Note: the PDK is modified. The flow below ran on ASAP7 with modified .lib files, in which the cells' delays, pin capacitances and power were randomly rescaled. The results are therefore not those of the original ASAP7. The other PDK files (.lef, .gds, wire RC) are unchanged.

--- config.mk ---
export PLATFORM = asap7
export DESIGN_NAME = clock_divider_multi
export DESIGN_NICKNAME = d
export VERILOG_FILES = /design/src/rtl/clock_divider_multi.sv
export SDC_FILE = /design/constraint.sdc
export NUM_CORES = 1
export LEC_CHECK = 0
export ABC_AREA = 1
export BC_NLDM_LIB_FILES = /design/modified/asap7sc7p5t_AO_RVT_FF_nldm_211120.lib /design/modified/asap7sc7p5t_INVBUF_RVT_FF_nldm_220122.lib /design/modified/asap7sc7p5t_OA_RVT_FF_nldm_211120.lib /design/modified/asap7sc7p5t_SIMPLE_RVT_FF_nldm_211120.lib /design/modified/asap7sc7p5t_SEQ_RVT_FF_nldm_220123.lib
export CAP_MARGIN = 15
export CORE_UTILIZATION = 65
export CORNER = BC
export CTS_CLUSTER_DIAMETER = 10
export DETAILED_ROUTE_END_ITERATION = 8
export DONT_BUFFER_PORTS = 1
export PLACE_DENSITY = 0.85
export SYNTH_ARGS = -nofsm -noshare
export SYNTH_HDL_FRONTEND = slang
export SYNTH_SLANG_ARGS = --single-unit
--- constraint.sdc ---
# times in ps, capacitances in fF
create_clock -name clk -period 920 [get_ports clk]
set_clock_uncertainty 20 [all_clocks]
set_input_delay 184 -clock clk [delete_from_list [all_inputs] [get_ports clk]]
set_output_delay 184 -clock clk [all_outputs]
set_load 3 [all_outputs]
--- src/rtl/clock_divider_multi.sv ---
// Multi-channel programmable tick / 50%-duty clock divider with glitch-free divisor reload.
// Optional CLKDIV_SYNC_CLR_EN adds a per-channel synchronous clear input (sync_clr).
module clock_divider_multi #(
  parameter  int NCH         = 4,
  parameter  int WIDTH       = 26,
  parameter  int DEFAULT_DIV = 50000000,
  localparam int CHW         = (NCH > 1) ? $clog2(NCH) : 1
) (
  input  logic             clk,
  input  logic             rst_n,
  input  logic [NCH-1:0]   en,
  input  logic             wr_en,
  input  logic [CHW-1:0]   wr_ch,
  input  logic [WIDTH-1:0] wr_div,
`ifdef CLKDIV_SYNC_CLR_EN
  input  logic [NCH-1:0]   sync_clr,
`endif
  output logic [NCH-1:0]   pend,
  output logic [NCH-1:0]   tick,
  output logic [NCH-1:0]   clk_out
);

  logic [WIDTH-1:0] count_q  [NCH];
  logic [WIDTH-1:0] count_d  [NCH];
  logic [WIDTH-1:0] active_q [NCH];
  logic [WIDTH-1:0] active_d [NCH];
  logic [WIDTH-1:0] shadow_q [NCH];
  logic [WIDTH-1:0] shadow_d [NCH];
  logic [WIDTH-1:0] last     [NCH];
  logic [NCH-1:0]   pend_q, pend_d;
  logic [NCH-1:0]   tick_q, tick_d;
  logic [NCH-1:0]   clk_out_q, clk_out_d;
  logic [NCH-1:0]   wr_hit, wrap, clr;

`ifdef CLKDIV_SYNC_CLR_EN
  assign clr = sync_clr;
`else
  assign clr = '0;
`endif

  // A divisor of 0 behaves as 1, so the terminal count is 0 in both cases.
  always_comb begin
    for (int unsigned i = 0; i < NCH; i++) begin
      last[i]   = (active_q[i] == '0) ? '0 : active_q[i] - 1'b1;
      wr_hit[i] = wr_en && (32'(wr_ch) == i);
      wrap[i]   = en[i] && (count_q[i] == last[i]);
    end
  end

  always_comb begin
    for (int unsigned i = 0; i < NCH; i++) begin
      count_d[i]   = count_q[i];
      active_d[i]  = active_q[i];
      shadow_d[i]  = shadow_q[i];
      pend_d[i]    = pend_q[i];
      tick_d[i]    = 1'b0;
      clk_out_d[i] = clk_out_q[i];

      if (clr[i]) begin
        // Pending value loads first; a same-cycle write then re-arms the shadow.
        count_d[i]   = '0;
        clk_out_d[i] = 1'b0;
        if (pend_q[i]) active_d[i] = shadow_q[i];
        pend_d[i] = 1'b0;
        if (wr_hit[i]) begin
          shadow_d[i] = wr_div;
          pend_d[i]   = 1'b1;
        end
      end else if (en[i]) begin
        if (wrap[i]) begin
          count_d[i]   = '0;
          tick_d[i]    = 1'b1;
          clk_out_d[i] = ~clk_out_q[i];
          if (wr_hit[i]) begin
            active_d[i] = wr_div;
            shadow_d[i] = wr_div;
            pend_d[i]   = 1'b0;
          end else if (pend_q[i]) begin
            active_d[i] = shadow_q[i];
            pend_d[i]   = 1'b0;
          end
        end else begin
          count_d[i] = count_q[i] + 1'b1;
          if (wr_hit[i]) begin
            shadow_d[i] = wr_div;
            pend_d[i]   = 1'b1;
          end
        end
      end else begin
        if (pend_q[i]) begin
          count_d[i]  = '0;
          active_d[i] = wr_hit[i] ? wr_div : shadow_q[i];
          shadow_d[i] = wr_hit[i] ? wr_div : shadow_q[i];
          pend_d[i]   = 1'b0;
        end else if (wr_hit[i]) begin
          shadow_d[i] = wr_div;
          pend_d[i]   = 1'b1;
        end
      end
    end
  end

  always_ff @(posedge clk or negedge rst_n) begin
    if (!rst_n) begin
      for (int unsigned i = 0; i < NCH; i++) begin
        count_q[i]  <= '0;
        active_q[i] <= WIDTH'(DEFAULT_DIV);
        shadow_q[i] <= WIDTH'(DEFAULT_DIV);
      end
      pend_q    <= '0;
      tick_q    <= '0;
      clk_out_q <= '0;
    end else begin
      for (int unsigned i = 0; i < NCH; i++) begin
        count_q[i]  <= count_d[i];
        active_q[i] <= active_d[i];
        shadow_q[i] <= shadow_d[i];
      end
      pend_q    <= pend_d;
      tick_q    <= tick_d;
      clk_out_q <= clk_out_d;
    end
  end

  assign pend    = pend_q;
  assign tick    = tick_q;
  assign clk_out = clk_out_q;

endmodule

--- asap7_excerpts/config.mk ---
# From asap7/config.mk (excerpt)
# The design's config.mk overrides what is set with ?=.
export DONT_USE_CELLS          = *x1p*_ASAP7* *xp*_ASAP7*
export DONT_USE_CELLS          += SDF* ICG*
export IO_PLACER_H             ?= M4
export IO_PLACER_V             ?= M5
export MIN_ROUTING_LAYER       ?= M2
export MIN_CLK_ROUTING_LAYER   ?= M4
export MAX_ROUTING_LAYER       ?= M7
--- asap7_excerpts/tech.lef ---
# From asap7/lef/asap7_tech_1x_201209.lef (excerpt)
LAYER M2
  TYPE ROUTING ;
  DIRECTION HORIZONTAL ;
  WIDTH 0.018 ;
  PITCH 0.045 0.036 ;
END M2
LAYER M3
  TYPE ROUTING ;
  DIRECTION VERTICAL ;
  PITCH 0.036 ;
  WIDTH 0.018 ;
END M3
LAYER M4
  TYPE ROUTING ;
  DIRECTION HORIZONTAL ;
  PITCH 0.048 ;
  WIDTH 0.024 ;
END M4
LAYER M5
  TYPE ROUTING ;
  DIRECTION VERTICAL ;
  PITCH 0.048 ;
  WIDTH 0.024 ;
END M5
LAYER M6
  TYPE ROUTING ;
  DIRECTION HORIZONTAL ;
  PITCH 0.064 ;
  WIDTH 0.032 ;
END M6
LAYER M7
  TYPE ROUTING ;
  DIRECTION VERTICAL ;
  PITCH 0.064 ;
  WIDTH 0.032 ;
  TYPE ROUTING ;
  DIRECTION VERTICAL ;
END M7
# From asap7/lef/asap7sc7p5t_28_R_1x_220121a.lef (excerpt)
SITE asap7sc7p5t
  CLASS CORE ;
  SIZE 0.054 BY 0.270 ;
END asap7sc7p5t
--- asap7_excerpts/setRC.tcl ---
# From asap7/setRC.tcl (excerpt)
# Resistance in kohm and capacitance in fF, per um of wire. Final timing uses extracted values instead.
set_layer_rc -layer M2 -resistance 4.62311E-02 -capacitance 1.84542E-01
set_layer_rc -layer M3 -resistance 3.63251E-02 -capacitance 1.53955E-01
set_layer_rc -layer M4 -resistance 2.03083E-02 -capacitance 1.89434E-01
set_layer_rc -layer M5 -resistance 1.93005E-02 -capacitance 1.71593E-01
set_layer_rc -layer M6 -resistance 1.18619E-02 -capacitance 1.76146E-01
set_layer_rc -layer M7 -resistance 1.25311E-02 -capacitance 1.47030E-01
set_wire_rc -signal -resistance 3.23151E-02 -capacitance 1.73323E-01
set_wire_rc -clock -resistance 5.13971E-02 -capacitance 1.44549E-01
--- asap7_excerpts/modified/cells.lib ---
/* modified .lib: these are not the original PDK's values */
/* An excerpt, not the whole library; the values are the modified ones that the flow read. Cells:
   for some kinds of gate, the type with the most total area after synthesis (run 1). It also covers
   part of the worst setup path after synthesis (run 1). Delay tables are given for some arcs of
   that path, cut to the rows and columns near its slews and loads. Further tables are examples,
   with their first few index points only. Units and nominal conditions, the same in each file, are
   given once. Other cells, attributes and tables are omitted. */
/* /design/modified/asap7sc7p5t_AO_RVT_FF_nldm_211120.lib (modified) */
library (asap7sc7p5t_AO_RVT_FF_nldm_211120) {
  delay_model : table_lookup;
  capacitive_load_unit (1,ff);
  leakage_power_unit : "1pW";
  time_unit : "1ps";
  voltage_unit : "1V";
  nom_voltage : 0.77;
  lu_table_template (delay_template_7x7_x1) {
    variable_1 : input_net_transition;
    variable_2 : total_output_net_capacitance;
  }
  cell (AO21x1_ASAP7_75t_R) {
    area : 0.08748;
    leakage_power () {
      value : 123.843;
    }
    pin (Y) {
      direction : output;
      function : "(A1 * A2) + (B)";
      timing () {
        related_pin : "A1";
        timing_sense : positive_unate;
        timing_type : combinational;
        cell_rise (delay_template_7x7_x1) {
          index_1 ("5, 10, 20");
          index_2 ("0.72, 1.44, 2.88");
          values ( \
            "11.075, 13.118, 16.7775", \
            "11.8635, 13.91, 17.5646", \
            "13.1692, 15.253, 18.9465" \
          );
        }
      }
    }
    pin (A1) {
      direction : input;
      capacitance : 0.77501;
    }
    pin (A2) {
      direction : input;
      capacitance : 0.792716;
    }
    pin (B) {
      direction : input;
      capacitance : 0.793079;
    }
  }
}
/* /design/modified/asap7sc7p5t_INVBUF_RVT_FF_nldm_220122.lib (modified) */
library (asap7sc7p5t_INVBUF_RVT_FF_nldm_211120) {
  lu_table_template (delay_template_7x7_x1) {
    variable_1 : input_net_transition;
    variable_2 : total_output_net_capacitance;
  }
  cell (BUFx2_ASAP7_75t_R) {
    area : 0.0729;
    leakage_power () {
      value : 138.296;
    }
    pin (Y) {
      direction : output;
      function : "A";
      timing () {
        related_pin : "A";
        timing_sense : positive_unate;
        timing_type : combinational;
        cell_rise (delay_template_7x7_x1) {
          index_1 ("5, 10, 20");
          index_2 ("1.44, 2.88");
          values ( \
            "14.6296, 17.2662", \
            "16.3875, 19.0174", \
            "19.5028, 22.1162" \
          );
        }
      }
    }
    pin (A) {
      direction : input;
      capacitance : 0.623205;
    }
  }
  cell (INVx1_ASAP7_75t_R) {
    area : 0.04374;
    leakage_power () {
      value : 29.0284;
    }
    pin (Y) {
      direction : output;
      function : "!A";
      timing () {
        related_pin : "A";
        timing_sense : negative_unate;
        timing_type : combinational;
        cell_fall (delay_template_7x7_x1) {
          index_1 ("5, 10, 20");
          index_2 ("2.88, 5.76");
          values ( \
            "9.0483, 15.2513", \
            "10.5738, 16.7164", \
            "13.3538, 19.7618" \
          );
        }
      }
    }
    pin (A) {
      direction : input;
      capacitance : 0.69739;
    }
  }
}
/* /design/modified/asap7sc7p5t_OA_RVT_FF_nldm_211120.lib (modified) */
library (asap7sc7p5t_OA_RVT_FF_nldm_211120) {
  lu_table_template (delay_template_7x7_x1) {
    variable_1 : input_net_transition;
    variable_2 : total_output_net_capacitance;
  }
  power_lut_template (power_template_7x7_x1) {
    variable_1 : input_transition_time;
    variable_2 : total_output_net_capacitance;
  }
  cell (OAI21x1_ASAP7_75t_R) {
    area : 0.11664;
    leakage_power () {
      value : 109.89;
    }
    pin (Y) {
      direction : output;
      function : "(!A1 * !A2) + (!B)";
      timing () {
        related_pin : "A1";
        timing_sense : negative_unate;
        timing_type : combinational;
        cell_rise (delay_template_7x7_x1) {
          index_1 ("5, 10");
          index_2 ("0.72, 1.44");
          values ( \
            "6.40424, 8.01363", \
            "7.6688, 9.25294" \
          );
        }
      }
      internal_power () {
        related_pin : "B";
        when : "(!A1 * A2)";
        rise_power (power_template_7x7_x1) {
          index_1 ("5, 10, 20");
          index_2 ("0.72, 1.44, 2.88");
          values ( \
            "0.672496, 0.6855, 0.703585", \
            "0.656917, 0.664764, 0.681343", \
            "0.657103, 0.663058, 0.669262" \
          );
        }
      }
    }
    pin (A1) {
      direction : input;
      capacitance : 1.48705;
    }
    pin (A2) {
      direction : input;
      capacitance : 1.2947;
    }
    pin (B) {
      direction : input;
      capacitance : 1.65467;
    }
  }
}
/* /design/modified/asap7sc7p5t_SIMPLE_RVT_FF_nldm_211120.lib (modified) */
library (asap7sc7p5t_SIMPLE_RVT_FF_nldm_250407) {
  lu_table_template (delay_template_7x7) {
    variable_1 : input_net_transition;
    variable_2 : total_output_net_capacitance;
  }
  power_lut_template (power_template_7x7) {
    variable_1 : input_transition_time;
    variable_2 : total_output_net_capacitance;
  }
  cell (AND2x2_ASAP7_75t_R) {
    area : 0.08748;
    cell_leakage_power : 128.859;
    leakage_power () {
      value : 128.859;
    }
    pin (Y) {
      direction : output;
      function : "(A * B)";
      timing () {
        related_pin : "A";
        timing_sense : positive_unate;
        timing_type : combinational;
        cell_rise (delay_template_7x7) {
          index_1 ("5, 10, 20");
          index_2 ("1.44, 2.88, 5.76");
          values ( \
            "10.2619, 12.019, 15.0501", \
            "10.9468, 12.7023, 15.7294", \
            "12.1692, 13.934, 16.97" \
          );
        }
      }
      internal_power () {
        related_pin : "B";
        rise_power (power_template_7x7) {
          index_1 ("5, 10, 20");
          index_2 ("1.44, 2.88");
          values ( \
            "0.623672, 0.644499", \
            "0.614241, 0.632446", \
            "0.602373, 0.613633" \
          );
        }
      }
    }
    pin (A) {
      direction : input;
      capacitance : 0.672977;
    }
    pin (B) {
      direction : input;
      capacitance : 0.686643;
    }
  }
  cell (AND3x1_ASAP7_75t_R) {
    area : 0.08748;
    pin (Y) {
      direction : output;
      function : "(A * B * C)";
      timing () {
        related_pin : "A";
        timing_sense : positive_unate;
        timing_type : combinational;
        cell_rise (delay_template_7x7) {
          index_1 ("5, 10, 20, 40, 80");
          index_2 ("0.72, 1.44, 2.88, 5.76, 11.52");
          values ( \
            "11.2241, 13.0483, 16.1632, 21.759, 32.4348", \
            "12.1189, 13.9329, 17.043, 22.6476, 33.3308", \
            "13.8926, 15.7162, 18.8361, 24.4374, 35.1312", \
            "16.2819, 18.1237, 21.324, 27.0388, 37.7771", \
            "19.666, 21.5268, 24.6934, 30.3904, 41.2361" \
          );
        }
      }
    }
    pin (A) {
      direction : input;
      capacitance : 0.777453;
    }
    pin (B) {
      direction : input;
      capacitance : 0.728812;
    }
    pin (C) {
      direction : input;
      capacitance : 0.768046;
    }
  }
  cell (NAND2x1_ASAP7_75t_R) {
    area : 0.08748;
    cell_leakage_power : 76.6739;
    leakage_power () {
      value : 76.6739;
    }
    pin (Y) {
      direction : output;
      function : "(!A) + (!B)";
      timing () {
        related_pin : "B";
        timing_sense : negative_unate;
        timing_type : combinational;
        cell_rise (delay_template_7x7) {
          index_1 ("10, 20, 40");
          index_2 ("0.72, 1.44, 2.88");
          values ( \
            "6.86741, 8.72642, 12.2234", \
            "8.84066, 11.2992, 15.193", \
            "11.7301, 14.9512, 20.063" \
          );
        }
      }
    }
    pin (A) {
      direction : input;
      capacitance : 1.60768;
    }
    pin (B) {
      direction : input;
      capacitance : 1.61002;
    }
  }
  cell (NOR2x1_ASAP7_75t_R) {
    area : 0.08748;
    cell_leakage_power : 50.4602;
    leakage_power () {
      value : 50.4602;
    }
    pin (Y) {
      direction : output;
      function : "(!A * !B)";
      timing () {
        related_pin : "A";
        timing_sense : negative_unate;
        timing_type : combinational;
        cell_rise (delay_template_7x7) {
          index_1 ("5, 10");
          index_2 ("0.72, 1.44, 2.88");
          values ( \
            "7.07036, 9.03887, 12.889", \
            "8.34035, 10.3717, 14.2411" \
          );
        }
      }
    }
    pin (A) {
      direction : input;
      capacitance : 1.13302;
    }
    pin (B) {
      direction : input;
      capacitance : 1.14836;
    }
  }
  cell (OR2x2_ASAP7_75t_R) {
    area : 0.08748;
    cell_leakage_power : 119.615;
    leakage_power () {
      value : 119.615;
    }
    pin (Y) {
      direction : output;
      function : "(A) + (B)";
      timing () {
        related_pin : "A";
        timing_sense : positive_unate;
        timing_type : combinational;
        cell_rise (delay_template_7x7) {
          index_1 ("5, 10, 20");
          index_2 ("1.44, 2.88");
          values ( \
            "12.284, 14.3095", \
            "13.6262, 15.6465", \
            "16.1559, 18.1761" \
          );
        }
      }
    }
    pin (A) {
      direction : input;
      capacitance : 0.683202;
    }
    pin (B) {
      direction : input;
      capacitance : 0.68073;
    }
  }
  cell (TIEHIx1_ASAP7_75t_R) {
    area : 0.04374;
    cell_leakage_power : 0.838901;
    leakage_power () {
      value : 0.838901;
    }
    pin (H) {
      direction : output;
      function : "1";
    }
  }
  cell (XOR2x2_ASAP7_75t_R) {
    area : 0.16038;
    cell_leakage_power : 152.988;
    leakage_power () {
      value : 152.988;
    }
    pin (Y) {
      direction : output;
      function : "(A * !B) + (!A * B)";
      timing () {
        related_pin : "A";
        timing_sense : non_unate;
        timing_type : combinational;
        cell_rise (delay_template_7x7) {
          index_1 ("5, 10, 20");
          index_2 ("1.44, 2.88, 5.76");
          values ( \
            "28.8692, 32.1002, 37.6002", \
            "30.703, 33.9391, 39.4381", \
            "33.8923, 37.1311, 42.6335" \
          );
        }
      }
    }
    pin (A) {
      direction : input;
      capacitance : 1.28462;
    }
    pin (B) {
      direction : input;
      capacitance : 1.39544;
    }
  }
}
/* /design/modified/asap7sc7p5t_SEQ_RVT_FF_nldm_220123.lib (modified) */
library (asap7sc7p5t_SEQ_RVT_FF_nldm_220123) {
  lu_table_template (delay_template_7x7) {
    variable_1 : input_net_transition;
    variable_2 : total_output_net_capacitance;
  }
  power_lut_template (passive_power_template_7x1) {
    variable_1 : input_transition_time;
  }
  cell (DFFASRHQNx1_ASAP7_75t_R) {
    area : 0.37908;
    leakage_power () {
      value : 188.764;
    }
    pin (QN) {
      direction : output;
      function : "IQN";
      timing () {
        related_pin : "CLK";
        timing_sense : non_unate;
        timing_type : rising_edge;
        cell_rise (delay_template_7x7) {
          index_1 ("5, 10, 20");
          index_2 ("0.72, 1.44, 2.88");
          values ( \
            "33.2495, 36.4282, 41.6749", \
            "34.6131, 37.8009, 43.0501", \
            "37.0501, 40.2383, 45.487" \
          );
        }
      }
    }
    pin (CLK) {
      direction : input;
      capacitance : 0.669192;
      internal_power () {
        when : "(!D * !RESETN * !SETN * !QN)";
        rise_power (passive_power_template_7x1) {
          index_1 ("5, 10");
          values ( \
            "0.55527, 0.547236" \
          );
        }
      }
    }
    pin (D) {
      direction : input;
      capacitance : 0.829161;
    }
    pin (RESETN) {
      direction : input;
      capacitance : 1.06787;
    }
    pin (SETN) {
      direction : input;
      capacitance : 1.54873;
    }
    ff (IQN,IQNN) {
      clear : "!SETN";
      clocked_on : "CLK";
      next_state : "!D";
      preset : "!RESETN";
    }
  }
}
(results with the modified .lib)
# Word-level counts from Yosys, hierarchy flattened
# Index checks and enable logic that the tools add are counted.
# totals
reg_bits	324
input_bits	35
output_inout_bits	12
elab_cells	145
# classes
add_sub_neg	8
n_eq_ne	19
mux	68
n_bitwise	4
n_reduce_logical	25
# op_table
op	count
$mux W26	40
$add A26 B1 Y26 const B	4
$eq A26 B26 Y1	4
$logic_not A26 Y1	4
$sub A26 B1 Y26 const B	4
$mux W1	28
$ne A3 B1 Y1 const B	4
$ne A3 B3 Y1 const B	4
$reduce_and A3 Y1	4
$logic_and A1 B1 Y1	8
$ne A2 B1 Y1 const B	4
$reduce_and A2 Y1	4
$reduce_bool A2 Y1	4
$eq A2 B2 Y1 const B	2
$not A1 Y1	4
$eq A2 B1 Y1 const B	1
$logic_not A2 Y1	1

# Longest topological paths before layout
# Gate-level depths: netlist (run 1).
# logic_depth
depth_word	6
mapped_depth	20
ltp_nobuf	16

# Worst setup path after synthesis (run 1)
# OpenSTA, ideal clock, no wires.
# synth_path
path_type	input to register
from	input port en[1]
to	register count_q[75] in the netlist's numbering
setup_time_ps	13.1
arrival_time_ps	392.9
t_required_ps	886.9
setup_slack_ps	494.1
cell_stages	12
path_buffers	0
cell_sequence	INVx1 -> NAND2x1 -> AND3x1 -> AND3x1 -> AND3x1 -> AND3x1 -> AND3x1 -> AND3x1 -> AND2x2 -> AND3x1 -> XOR2x2 -> AND2x2
# synth_between
elab_chain_len	3
elab_cells_between_ends	4
cone_classes	2 x mux; 2 x reduce/logical
# synth_lines
item	line_no	source
start, declared	11	input logic [NCH-1:0] en,
$logic_and A1 B1 Y1	46	wrap[i] = en[i] && (count_q[i] == last[i]);
$mux W26	70	if (wrap[i]) begin
$mux W26	69	end else if (en[i]) begin
end signal, assigned by index	115	count_q[i] <= count_d[i];
end, declared	23	logic [WIDTH-1:0] count_q [NCH];
# Parallel ways exist; a longest one is shown, timed or not.
# A chain may end at the register's enable or synchronous reset.

# Worst setup path after layout (run 1)
# layout_path
from	register active_q[52] in the netlist's numbering
to	register count_q[72] in the netlist's numbering
# layout_between
elab_chain_len	6
elab_cells_between_ends	7
cone_classes	1 x add/sub; 1 x eq/ne; 3 x mux; 2 x reduce/logical
# layout_lines
item	line_no	source
start, declared	25	logic [WIDTH-1:0] active_q [NCH];
start signal, assigned by index	107	active_q[i] <= WIDTH'(DEFAULT_DIV);
start signal, assigned by index	116	active_q[i] <= active_d[i];
$sub A26 B1 Y26 or $logic_not A26 Y1 (tied branches)	44	last[i] = (active_q[i] == '0) ? '0 : active_q[i] - 1'b1;
$mux W26 (*)	44	
$eq A26 B26 Y1 (*)	46	
$logic_and A1 B1 Y1 (*)	46	
$mux W26 (*)	70	
$mux W26 (*)	69	
# Every way passes the cells marked *; elsewhere a longest branch is shown, timed or not.

# Cells and area after synthesis (run 1), for the excerpt's cell types
# synth_cell_usage
lib_cell	count	area_um2
DFFASRHQNx1	324	122.822
OAI21x1	289	33.709
AND2x2	366	32.018
AND3x1	243	21.258
INVx1	449	19.639
XOR2x2	110	17.642
NOR2x1	192	16.796
AO21x1	158	13.822
BUFx2	66	4.811
NAND2x1	55	4.811
OR2x2	13	1.137
TIEHIx1	1	0.044
other types (26)	382	46.671
all cells	2648	335.180

# Cell delays on the worst setup path before layout (run 1)
# OpenSTA, ideal clock, no wires.
# synth_launch
path_type	input to register
port_arrival_ps	184.0
# synth_path_arcs
lib_cell	arc	edge_in_out	input_transition_ps	load_fF	cell_delay_ps	out_arrival_ps
INVx1	A -> Y	rise -> fall	0.0	5.34	12.9	196.9
NAND2x1	B -> Y	fall -> rise	25.2	2.10	14.2	211.1
AND3x1	A -> Y	rise -> rise	18.6	4.47	21.7	232.7
AND3x1	A -> Y	rise -> rise	21.5	3.11	19.5	252.2
AND3x1	A -> Y	rise -> rise	16.0	1.96	16.1	268.3
AND3x1	A -> Y	rise -> rise	11.4	3.32	18.2	286.5
AND3x1	A -> Y	rise -> rise	16.9	3.78	20.0	306.5
AND3x1	A -> Y	rise -> rise	19.0	3.47	19.8	326.3
AND2x2	A -> Y	rise -> rise	17.4	3.81	14.6	340.9
AND3x1	A -> Y	rise -> rise	10.9	1.19	13.4	354.4
XOR2x2	A -> Y	rise -> rise	8.5	0.67	28.4	382.8
AND2x2	A -> Y	rise -> rise	8.9	0.83	10.1	392.9
# synth_path_end
arrival_time_ps	392.9
t_required_ps	886.9
setup_slack_ps	494.1

(results with the modified .lib)
==> run_results.csv, run 1 <==
group,metric,value,unit
status,run_status,"complete, but fails checks",
status,violations,"slew limit",
worst_setup_path,slowest_stage,"AND3x1",
yosys,ys_seq_area_share,36.6,%
clock_network,cts_buffers,20,
worst_setup_path,crit_family,"simple AND/OR/NAND/NOR gates",
timing,fmax,2070,MHz
timing,fin_crit,482,ps
worst_hold_path,holdCritPathClass,"reg2reg",
worst_setup_path,path_common_cell,"AND2x2",
clock_network,clock_latency,87,ps
floorplanning,core_area,508,um^2
power,powerDensity,7730,nW/um^2
timing,setup_ws,438,ps
grt,overflow,0,
clock_network,htree_num_levels,1,
layout,ff_latch_area,123,um^2
timing,finalSetupTns,0,ps
worst_setup_path,slowest_delay,61,ps
yosys,synth_cells,2648,
power,p_leak,228,nW
yosys,yosysTopAreaCell,"DFFASRHQNx1",
placement,port-buffer-count,0,
clock_network,clock-sinks,324,
worst_setup_path,worstPathRequired,968,ps
clock_network,post_cts_resized,0,
yosys,yosysWarnings,1,
timing,hold_viol,0,
floorplanning,num_rows,83,
layout,syn2layout_area_growth,6.98,%
placement,placed_cell_area,348,um^2
grt,grt_pass1_wl,10400,um
layout,multiInputGateArea,183,um^2
floorplanning,ios,47,
timing,worst_slew_pin_slew,353,ps
layout,layout.nets,2946,
yosys,ys_ff_latch,324,
floorplanning,start_util,65.9,%
grt,grt_pass1_vias,21314,
placement,dp_hpwl,4960,um
layout,drive_above_1_share,20.9,%
layout,fill_cells,2546,
yosys,yosysMostFrequentCell,"INVx1",
power,vdd_ir_drop_max,2860,uV
clock_network,hold_buffers,0,
grt,grt_max_degree,161,
yosys,synth-main-ff-cell,"DFFASRHQNx1",
floorplanning,die_w,24.7,um
timing,hold_ws,16.5,ps
detailed_routing,wl_per_cell,2.11,um
yosys,async_flop_share,100,%
worst_setup_path,crit_type,"reg2reg",
layout,diodes,0,
floorplanning,die_area,610,um^2
clock_network,cts-root-buf,"BUFx8",
clock_network,path_clk_slew,19,ps
yosys,yosysTopAreaCellShare,36.6,%
flow_run,drv_cap,0,
worst_setup_path,critPathLaunchType,"flip-flop",
timing,drv_slew,33,
floorplanning,die_h,24.7,um
placement,pre_cts_ws,420,ps
clock_network,cts_tree,"done",
yosys,netlist-cell-type-count,38,
layout,finalInstanceArea,359,um^2
detailed_routing,vias,23280,
yosys,netlist_top_cells_count,"449 x INVx1, 366 x AND2x2, 324 x DFFASRHQNx1",
yosys,ys_top_cells_by_area,"DFFASRHQNx1 37%, OAI21x1 10%, AND2x2 9.6%",
detailed_routing,dr.pass1.iters,4,
worst_setup_path,end_kind,"flip-flop",
worst_setup_path,crit_fanout,30,
detailed_routing,antenna_left,0,
detailed_routing,via_per_inst,7.53,
worst_setup_path,path_cells,"AND2x2 > AND2x2 > AND3x1 > AND3x1 > BUFx16f > NOR2x1 > AND2x2 > OAI22x1 > NOR2x1 > AND2x2 > AND2x2 > AOI21x1 > BUFx3 > NOR2x2 > INVx2 > AND2x2",
detailed_routing,drt-total-wl,6520,um
grt,grt_usage,12.7,%
timing,setup_viol,0,
detailed_routing,drt_iter0_markers,480,
clock_network,cts_buffer_depth,3,
timing,period_share,52.4,%
worst_setup_path,crit_buf_inv,3,
detailed_routing,remaining_drc_errors,0,
yosys,synthesis.area,335,um^2
timing,rsz0062_at_grt,"no",
yosys,syn_area_per_cell,0.127,um^2
layout,finish.utilization,70.6,%
placement,gp_congestion,0.591,
timing,relSlewSlack,-10.4,%
clock_network,cts_setup_buffers,0,
worst_setup_path,cp.arrival,531,ps
worst register-to-register path, delay by kind of cell, from the launching register on:
family,cells,stage delay [ps]
buf+inv,3,118
compound gates,2,15
simple gates,11,268
flops,1,50
metal layers:
layer / global-route usage, % / wire length, um
M2: 29.6 / 2190
M3: 27.9 / 3420
M4: 2.47 / 779
M5: 2.05 / 134
M6: 0 / 0
M7: 0 / 0
final cells by class:
cell class                 instances  area share [%]
tap                              166            1.35
multi-input combinational       1768            51.1
inverter                         453            5.55
clock buffer                      21            1.76
timing repair buffer              20            1.42
clock inverter                    15           0.626
sequential                       324            34.3
tie                              324            3.95
power breakdown:
group | total [W] | internal [W] | switching (W) | leakage, nW
Sequential | 0.00105 | 0.000924 | 0.000125 | 36.4
Combinational | 0.00112 | 0.000534 | 0.000590 | 180
Clock | 0.000600 | 0.000352 | 0.000248 | 11.1
Total | 0.00277 | 0.00181 | 0.000964 | 228
flip-flops by register name, indices dropped and copies added, names as in the netlist:
signal and count:
active_q 104, count_q 104, shadow_q 104, clk_out 4, pend 4, tick 4
through the flow:
step	cells	total power, W
after floorplan	2971	0.00208
after global placement	3042	0.00216
after detailed placement	3050	0.00218
after CTS	3086	0.00276
after global routing	3091	0.00284
final	3091	0.00277
final timing paths:
| path | slack (ps) | end | depth (start not counted) | from |
|---|---|---|---|---|
| worst min register to register | 17 | active_q[80] | 2 | shadow_q[80] |
| worst min-delay path | 17 | active_q[80] | 2 | shadow_q[80] |
| worst max register to register | 438 | count_q[72] | 16 | active_q[52] |
| worst max-delay path | 438 | count_q[72] | 16 | active_q[52] |
| max in group asynchronous | 582 | active_q[85] | 2 | rst_n |
| min in group asynchronous | 62 | count_q[10] | 0 | rst_n |
layout by cell type (no fill, tap or decap), types with 3 or more instances in the layout:
| master | n |
|---|---|
| AND5x1 | 18 |
| BUFx12f | 3 |
| OA22x2 | 5 |
| INVx1 | 453 |
| BUFx3 | 5 |
| OR2x2 | 13 |
| AND4x1 | 84 |
| AND2x4 | 5 |
| AO31x2 | 5 |
| AO21x1 | 158 |
| AND3x1 | 243 |
| NAND3x1 | 7 |
| NOR2x1 | 192 |
| OR3x1 | 3 |
| XNOR2x2 | 7 |
| INVx5 | 4 |
| INVx2 | 3 |
| OA21x2 | 36 |
| TIEHIx1 | 324 |
| NAND2x1 | 55 |
| AO22x1 | 7 |
| OAI21x1 | 289 |
| OAI22x1 | 49 |
| BUFx8 | 3 |
| DFFASRHQNx1 | 324 |
| NOR3x1 | 12 |
| INVx3 | 3 |
| AOI22x1 | 6 |
| AND2x2 | 366 |
| XOR2x2 | 110 |
| BUFx24 | 4 |
| AOI21x1 | 89 |
| BUFx16f | 23 |
cell families (layout without fill, tap and decap cells):
family / after synthesis / in the layout / share of synthesized area (%)
compound gates: 647 / 647 / 21.7
xor+xnor: 117 / 117 / 5.60
buf+inv: 555 / 509 / 8.68
flops: 324 / 324 / 36.6
other cells: 1 / 324 / 0.0130
simple gates: 1004 / 1004 / 27.3
No activity file was read; power rests on OpenSTA's default activity.
==> run 2, diff against run 1 <==
--- a/config.mk
+++ b/config.mk
@@ -5,15 +5,15 @@
 export SDC_FILE = /design/constraint.sdc
 export NUM_CORES = 1
 export LEC_CHECK = 0
-export ABC_AREA = 1
+export ABC_AREA = 0
 export BC_NLDM_LIB_FILES = /design/modified/asap7sc7p5t_AO_RVT_FF_nldm_211120.lib /design/modified/asap7sc7p5t_INVBUF_RVT_FF_nldm_220122.lib /design/modified/asap7sc7p5t_OA_RVT_FF_nldm_211120.lib /design/modified/asap7sc7p5t_SIMPLE_RVT_FF_nldm_211120.lib /design/modified/asap7sc7p5t_SEQ_RVT_FF_nldm_220123.lib
 export CAP_MARGIN = 15
-export CORE_UTILIZATION = 65
+export CORE_UTILIZATION = 64
 export CORNER = BC
 export CTS_CLUSTER_DIAMETER = 10
 export DETAILED_ROUTE_END_ITERATION = 8
 export DONT_BUFFER_PORTS = 1
-export PLACE_DENSITY = 0.85
+export PLACE_DENSITY = 0.83
 export SYNTH_ARGS = -nofsm -noshare
 export SYNTH_HDL_FRONTEND = slang
 export SYNTH_SLANG_ARGS = --single-unit
==> constraint.sdc (replaced) <==
# times in ps, capacitances in fF
create_clock -name clk -period 482 [get_ports clk]
set_clock_uncertainty 20 [all_clocks]
set_input_delay 96.4 -clock clk [delete_from_list [all_inputs] [get_ports clk]]
set_output_delay 96.4 -clock clk [all_outputs]
set_load 3 [all_outputs]
(results with the modified .lib)
==> run 2 against run 1 <==
  * The flow now finishes without violations
  * Maximum frequency is 14% higher
  * Die area is 4.5% lower
  * Count of clock-buffer cells in the layout is 2 lower
  * Sequential share of layout area is 3.0 points higher
  * Wire length is 4.2% lower
  * Sequential power is 140% higher
  * Critical endpoint is now active_q[42]
  * Largest power group unchanged
==> run_results.csv, run 2 <==
group,metric,value,unit
timing,fmax,2360,MHz
worst_setup_path,slowest_delay,61,ps
worst_setup_path,critPathLaunchType,"flip-flop",
yosys,ys_seq_area_share,39.1,%
placement,pre_cts_ws,76.6,ps
detailed_routing,drt_iter0_markers,638,
power,p_clk_share,17.2,%
detailed_routing,remaining_drc_errors,0,
power,p_comb_share,41.7,%
grt,grt_max_degree,170,
clock_network,htree_num_levels,1,
power,p_int,0.00397,W
clock_network,clock-sinks,324,
clock_network,cts_buffer_depth,3,
timing,drv_slew,0,
clock_network,cts-root-buf,"BUFx8",
worst_hold_path,holdCritPathClass,"in2async",
layout,layout_common_cells,"324 x DFFASRHQNx1, 324 x TIEHIx1, 217 x AND3x1",
worst_setup_path,path_common_cell,"OR5x1",
placement,dp_cells,2541,
yosys,ys_top_cells_by_area,"DFFASRHQNx1 39%, AND3x1 6.0%, NAND2x1 6.0%",
yosys,yosysTopAreaCellShare,39.1,%
worst_setup_path,r2r_end,"active_q[42]",
floorplanning,start_util,65.0,%
grt,grt_usage,12.7,%
power,powerDensity,18400,nW/um^2
clock_network,path_clk_slew,22,ps
yosys,ys_ff_latch,324,
detailed_routing,vias,21826,
worst_setup_path,crit_type,"reg2reg",
timing,finalSetupTns,0,ps
worst_setup_path,rr_worst_depth,9,
floorplanning,num_rows,81,
floorplanning,ios,47,
detailed_routing,antenna_left,0,
yosys,yosysTopAreaCell,"DFFASRHQNx1",
yosys,syn_area_per_cell,0.141,um^2
layout,top_regs,"active_q: 104 flops, count_q: 104 flops, shadow_q: 104 flops",
layout,drive_above_1_share,22.9,%
worst_setup_path,worstPathRequired,531,ps
detailed_routing,drt-total-wl,6250,um
yosys,netlist_top_cells_count,"324 x DFFASRHQNx1, 217 x AND3x1, 215 x NAND2x1",
yosys,synth-main-ff-cell,"DFFASRHQNx1",
timing,relSlewSlack,6.12,%
clock_network,cts_setup_buffers,0,
power,switching_share,34.8,%
worst_setup_path,path_cells,"AND4x2 > AND4x2 > NAND2x1 > AO22x1 > OR5x1 > OR5x1 > OR5x1 > NAND2x2 > AO21x2",
floorplanning,die_area,583,um^2
power,vdd_ir_drop_max,11900,uV
timing,period_share,87.8,%
timing,fin_crit,423,ps
flow_run,drv_cap,0,
power,p_sw,0.00212,W
layout,layout.nets,2470,
worst_setup_path,crit_fanout,26,
power,p_leak,196,nW
layout,multiInputGateArea,169,um^2
worst_setup_path,worstSetupEndpoint,"active_q[42]",
worst_setup_path,r2r-start,"active_q[26]",
detailed_routing,via_per_inst,8.37,
grt,grt_pass1_vias,19276,
worst_setup_path,slowest_stage,"DFFASRHQNx1",
status,run_status,"completed",
timing,rsz0062_at_grt,"no",
clock_network,cts_tree,"done",
timing,hold_viol,0,
clock_network,clock_latency,83,ps
layout,ff_latch_area,123,um^2
worst_setup_path,cp.arrival,472,ps
detailed_routing,wl_per_cell,2.40,um
yosys,synth_cells,2221,
floorplanning,core_area,483,um^2
yosys,yosysWarnings,1,
yosys,yosysMostFrequentCell,"DFFASRHQNx1",
layout,syn2layout_area_growth,5.21,%
placement,port-buffer-count,0,
power,p_seq_share,41.1,%
worst_setup_path,r2r_setup_slack,59,ps
timing,setup_ws,58.9,ps
yosys,async_flop_share,100,%
floorplanning,die_h,24.1,um
placement,dp_hpwl,4540,um
clock_network,cts_buffers,19,
grt,grt_pass1_wl,9920,um
yosys,synthesis.area,314,um^2
timing,setup_viol,0,
worst_setup_path,timing.critical_path.from,"active_q[26]",
layout,diodes,0,
yosys,netlist-cell-type-count,50,
placement,gp_congestion,0.647,
timing,worst_slew_pin_slew,300,ps
floorplanning,die_w,24.1,um
layout,fill_cells,2470,
layout,layoutNonFillerInstCount,2608,
grt,overflow,0,
worst_setup_path,end_kind,"flip-flop",
detailed_routing,dr.pass1.iters,4,
-- run 2: worst min-delay path by stage --
stage	to	slack, ps	cells past startpoint
floorplan	shadow_q[100]	22	2
global placement	shadow_q[15]	22	2
detailed placement	shadow_q[82]	22	2
finish	count_q[71]	3	1
CTS	tick[0]	0.2	2
global route	count_q[67]	2	1
-- run 2: cells by family (layout without fill, tap and decap cells) --
kind of cell | after synthesis | count (layout) | share of synthesized area, %
flops | 324 | 324 | 39.1
other cells | 1 | 324 | 0.0139
buf+inv | 329 | 231 | 6.85
compound gates | 525 | 525 | 19.4
xor+xnor | 132 | 132 | 6.75
simple gates | 910 | 910 | 27.8
-- run 2: power groups by stage --
stage               combinational [W]  sequential, W  clock (W)
global route                  0.00261        0.00252    0.00108
detailed placement            0.00249        0.00254          0
CTS                           0.00252        0.00250    0.00105
global placement              0.00246        0.00253          0
floorplan                     0.00269        0.00228          0
finish                        0.00254        0.00250    0.00104
-- run 2: per-layer routing --
metal  GRT usage [%]  up-vias  routed length (um)
M1                 -     7928                   -
M2              30.9    12138                2060
M3              27.0     1668                3260
M4              2.36       88                 827
M5              1.54        4                  92
M6                 0        0                   3
M7                 0        -                   0
-- run 2: final cells by class --
| type | instances | share of cell area [%] |
|---|---|---|
| multi-input cells | 1567 | 51.3 |
| tie cells | 324 | 4.29 |
| inverters | 151 | 2.00 |
| clock inverters | 13 | 0.473 |
| repair buffers | 48 | 1.55 |
| flip-flops and latches | 324 | 37.2 |
| well taps | 162 | 1.43 |
| clock buffers | 19 | 1.71 |
-- run 2: repair_timing --
item                                   4_1_cts  5_1_grt
setup endpoints to repair                    0        0
endpoints found under the hold margin      108        2
hold buffers                                32        2
gates resized for setup                      0        0
-- run 2: metrics by stage --
stage	area [um^2]	hold WS, ps	power [W]	utilization, %
CTS	330	0.179	0.00607	68.2
global placement	320	22.3	0.00499	66.2
finish	330	2.77	0.00609	68.3
detailed placement	320	22.3	0.00503	66.3
floorplan	328	21.5	0.00497	-
global route	330	2.19	0.00622	68.3
-- run 2: worst max-delay path: cells and delay by family, from the launching register on --
family	cells	cell delay [ps]
AOI/OAI and AO/OA	2	56
and+or+nand+nor	7	247
DFF	1	61
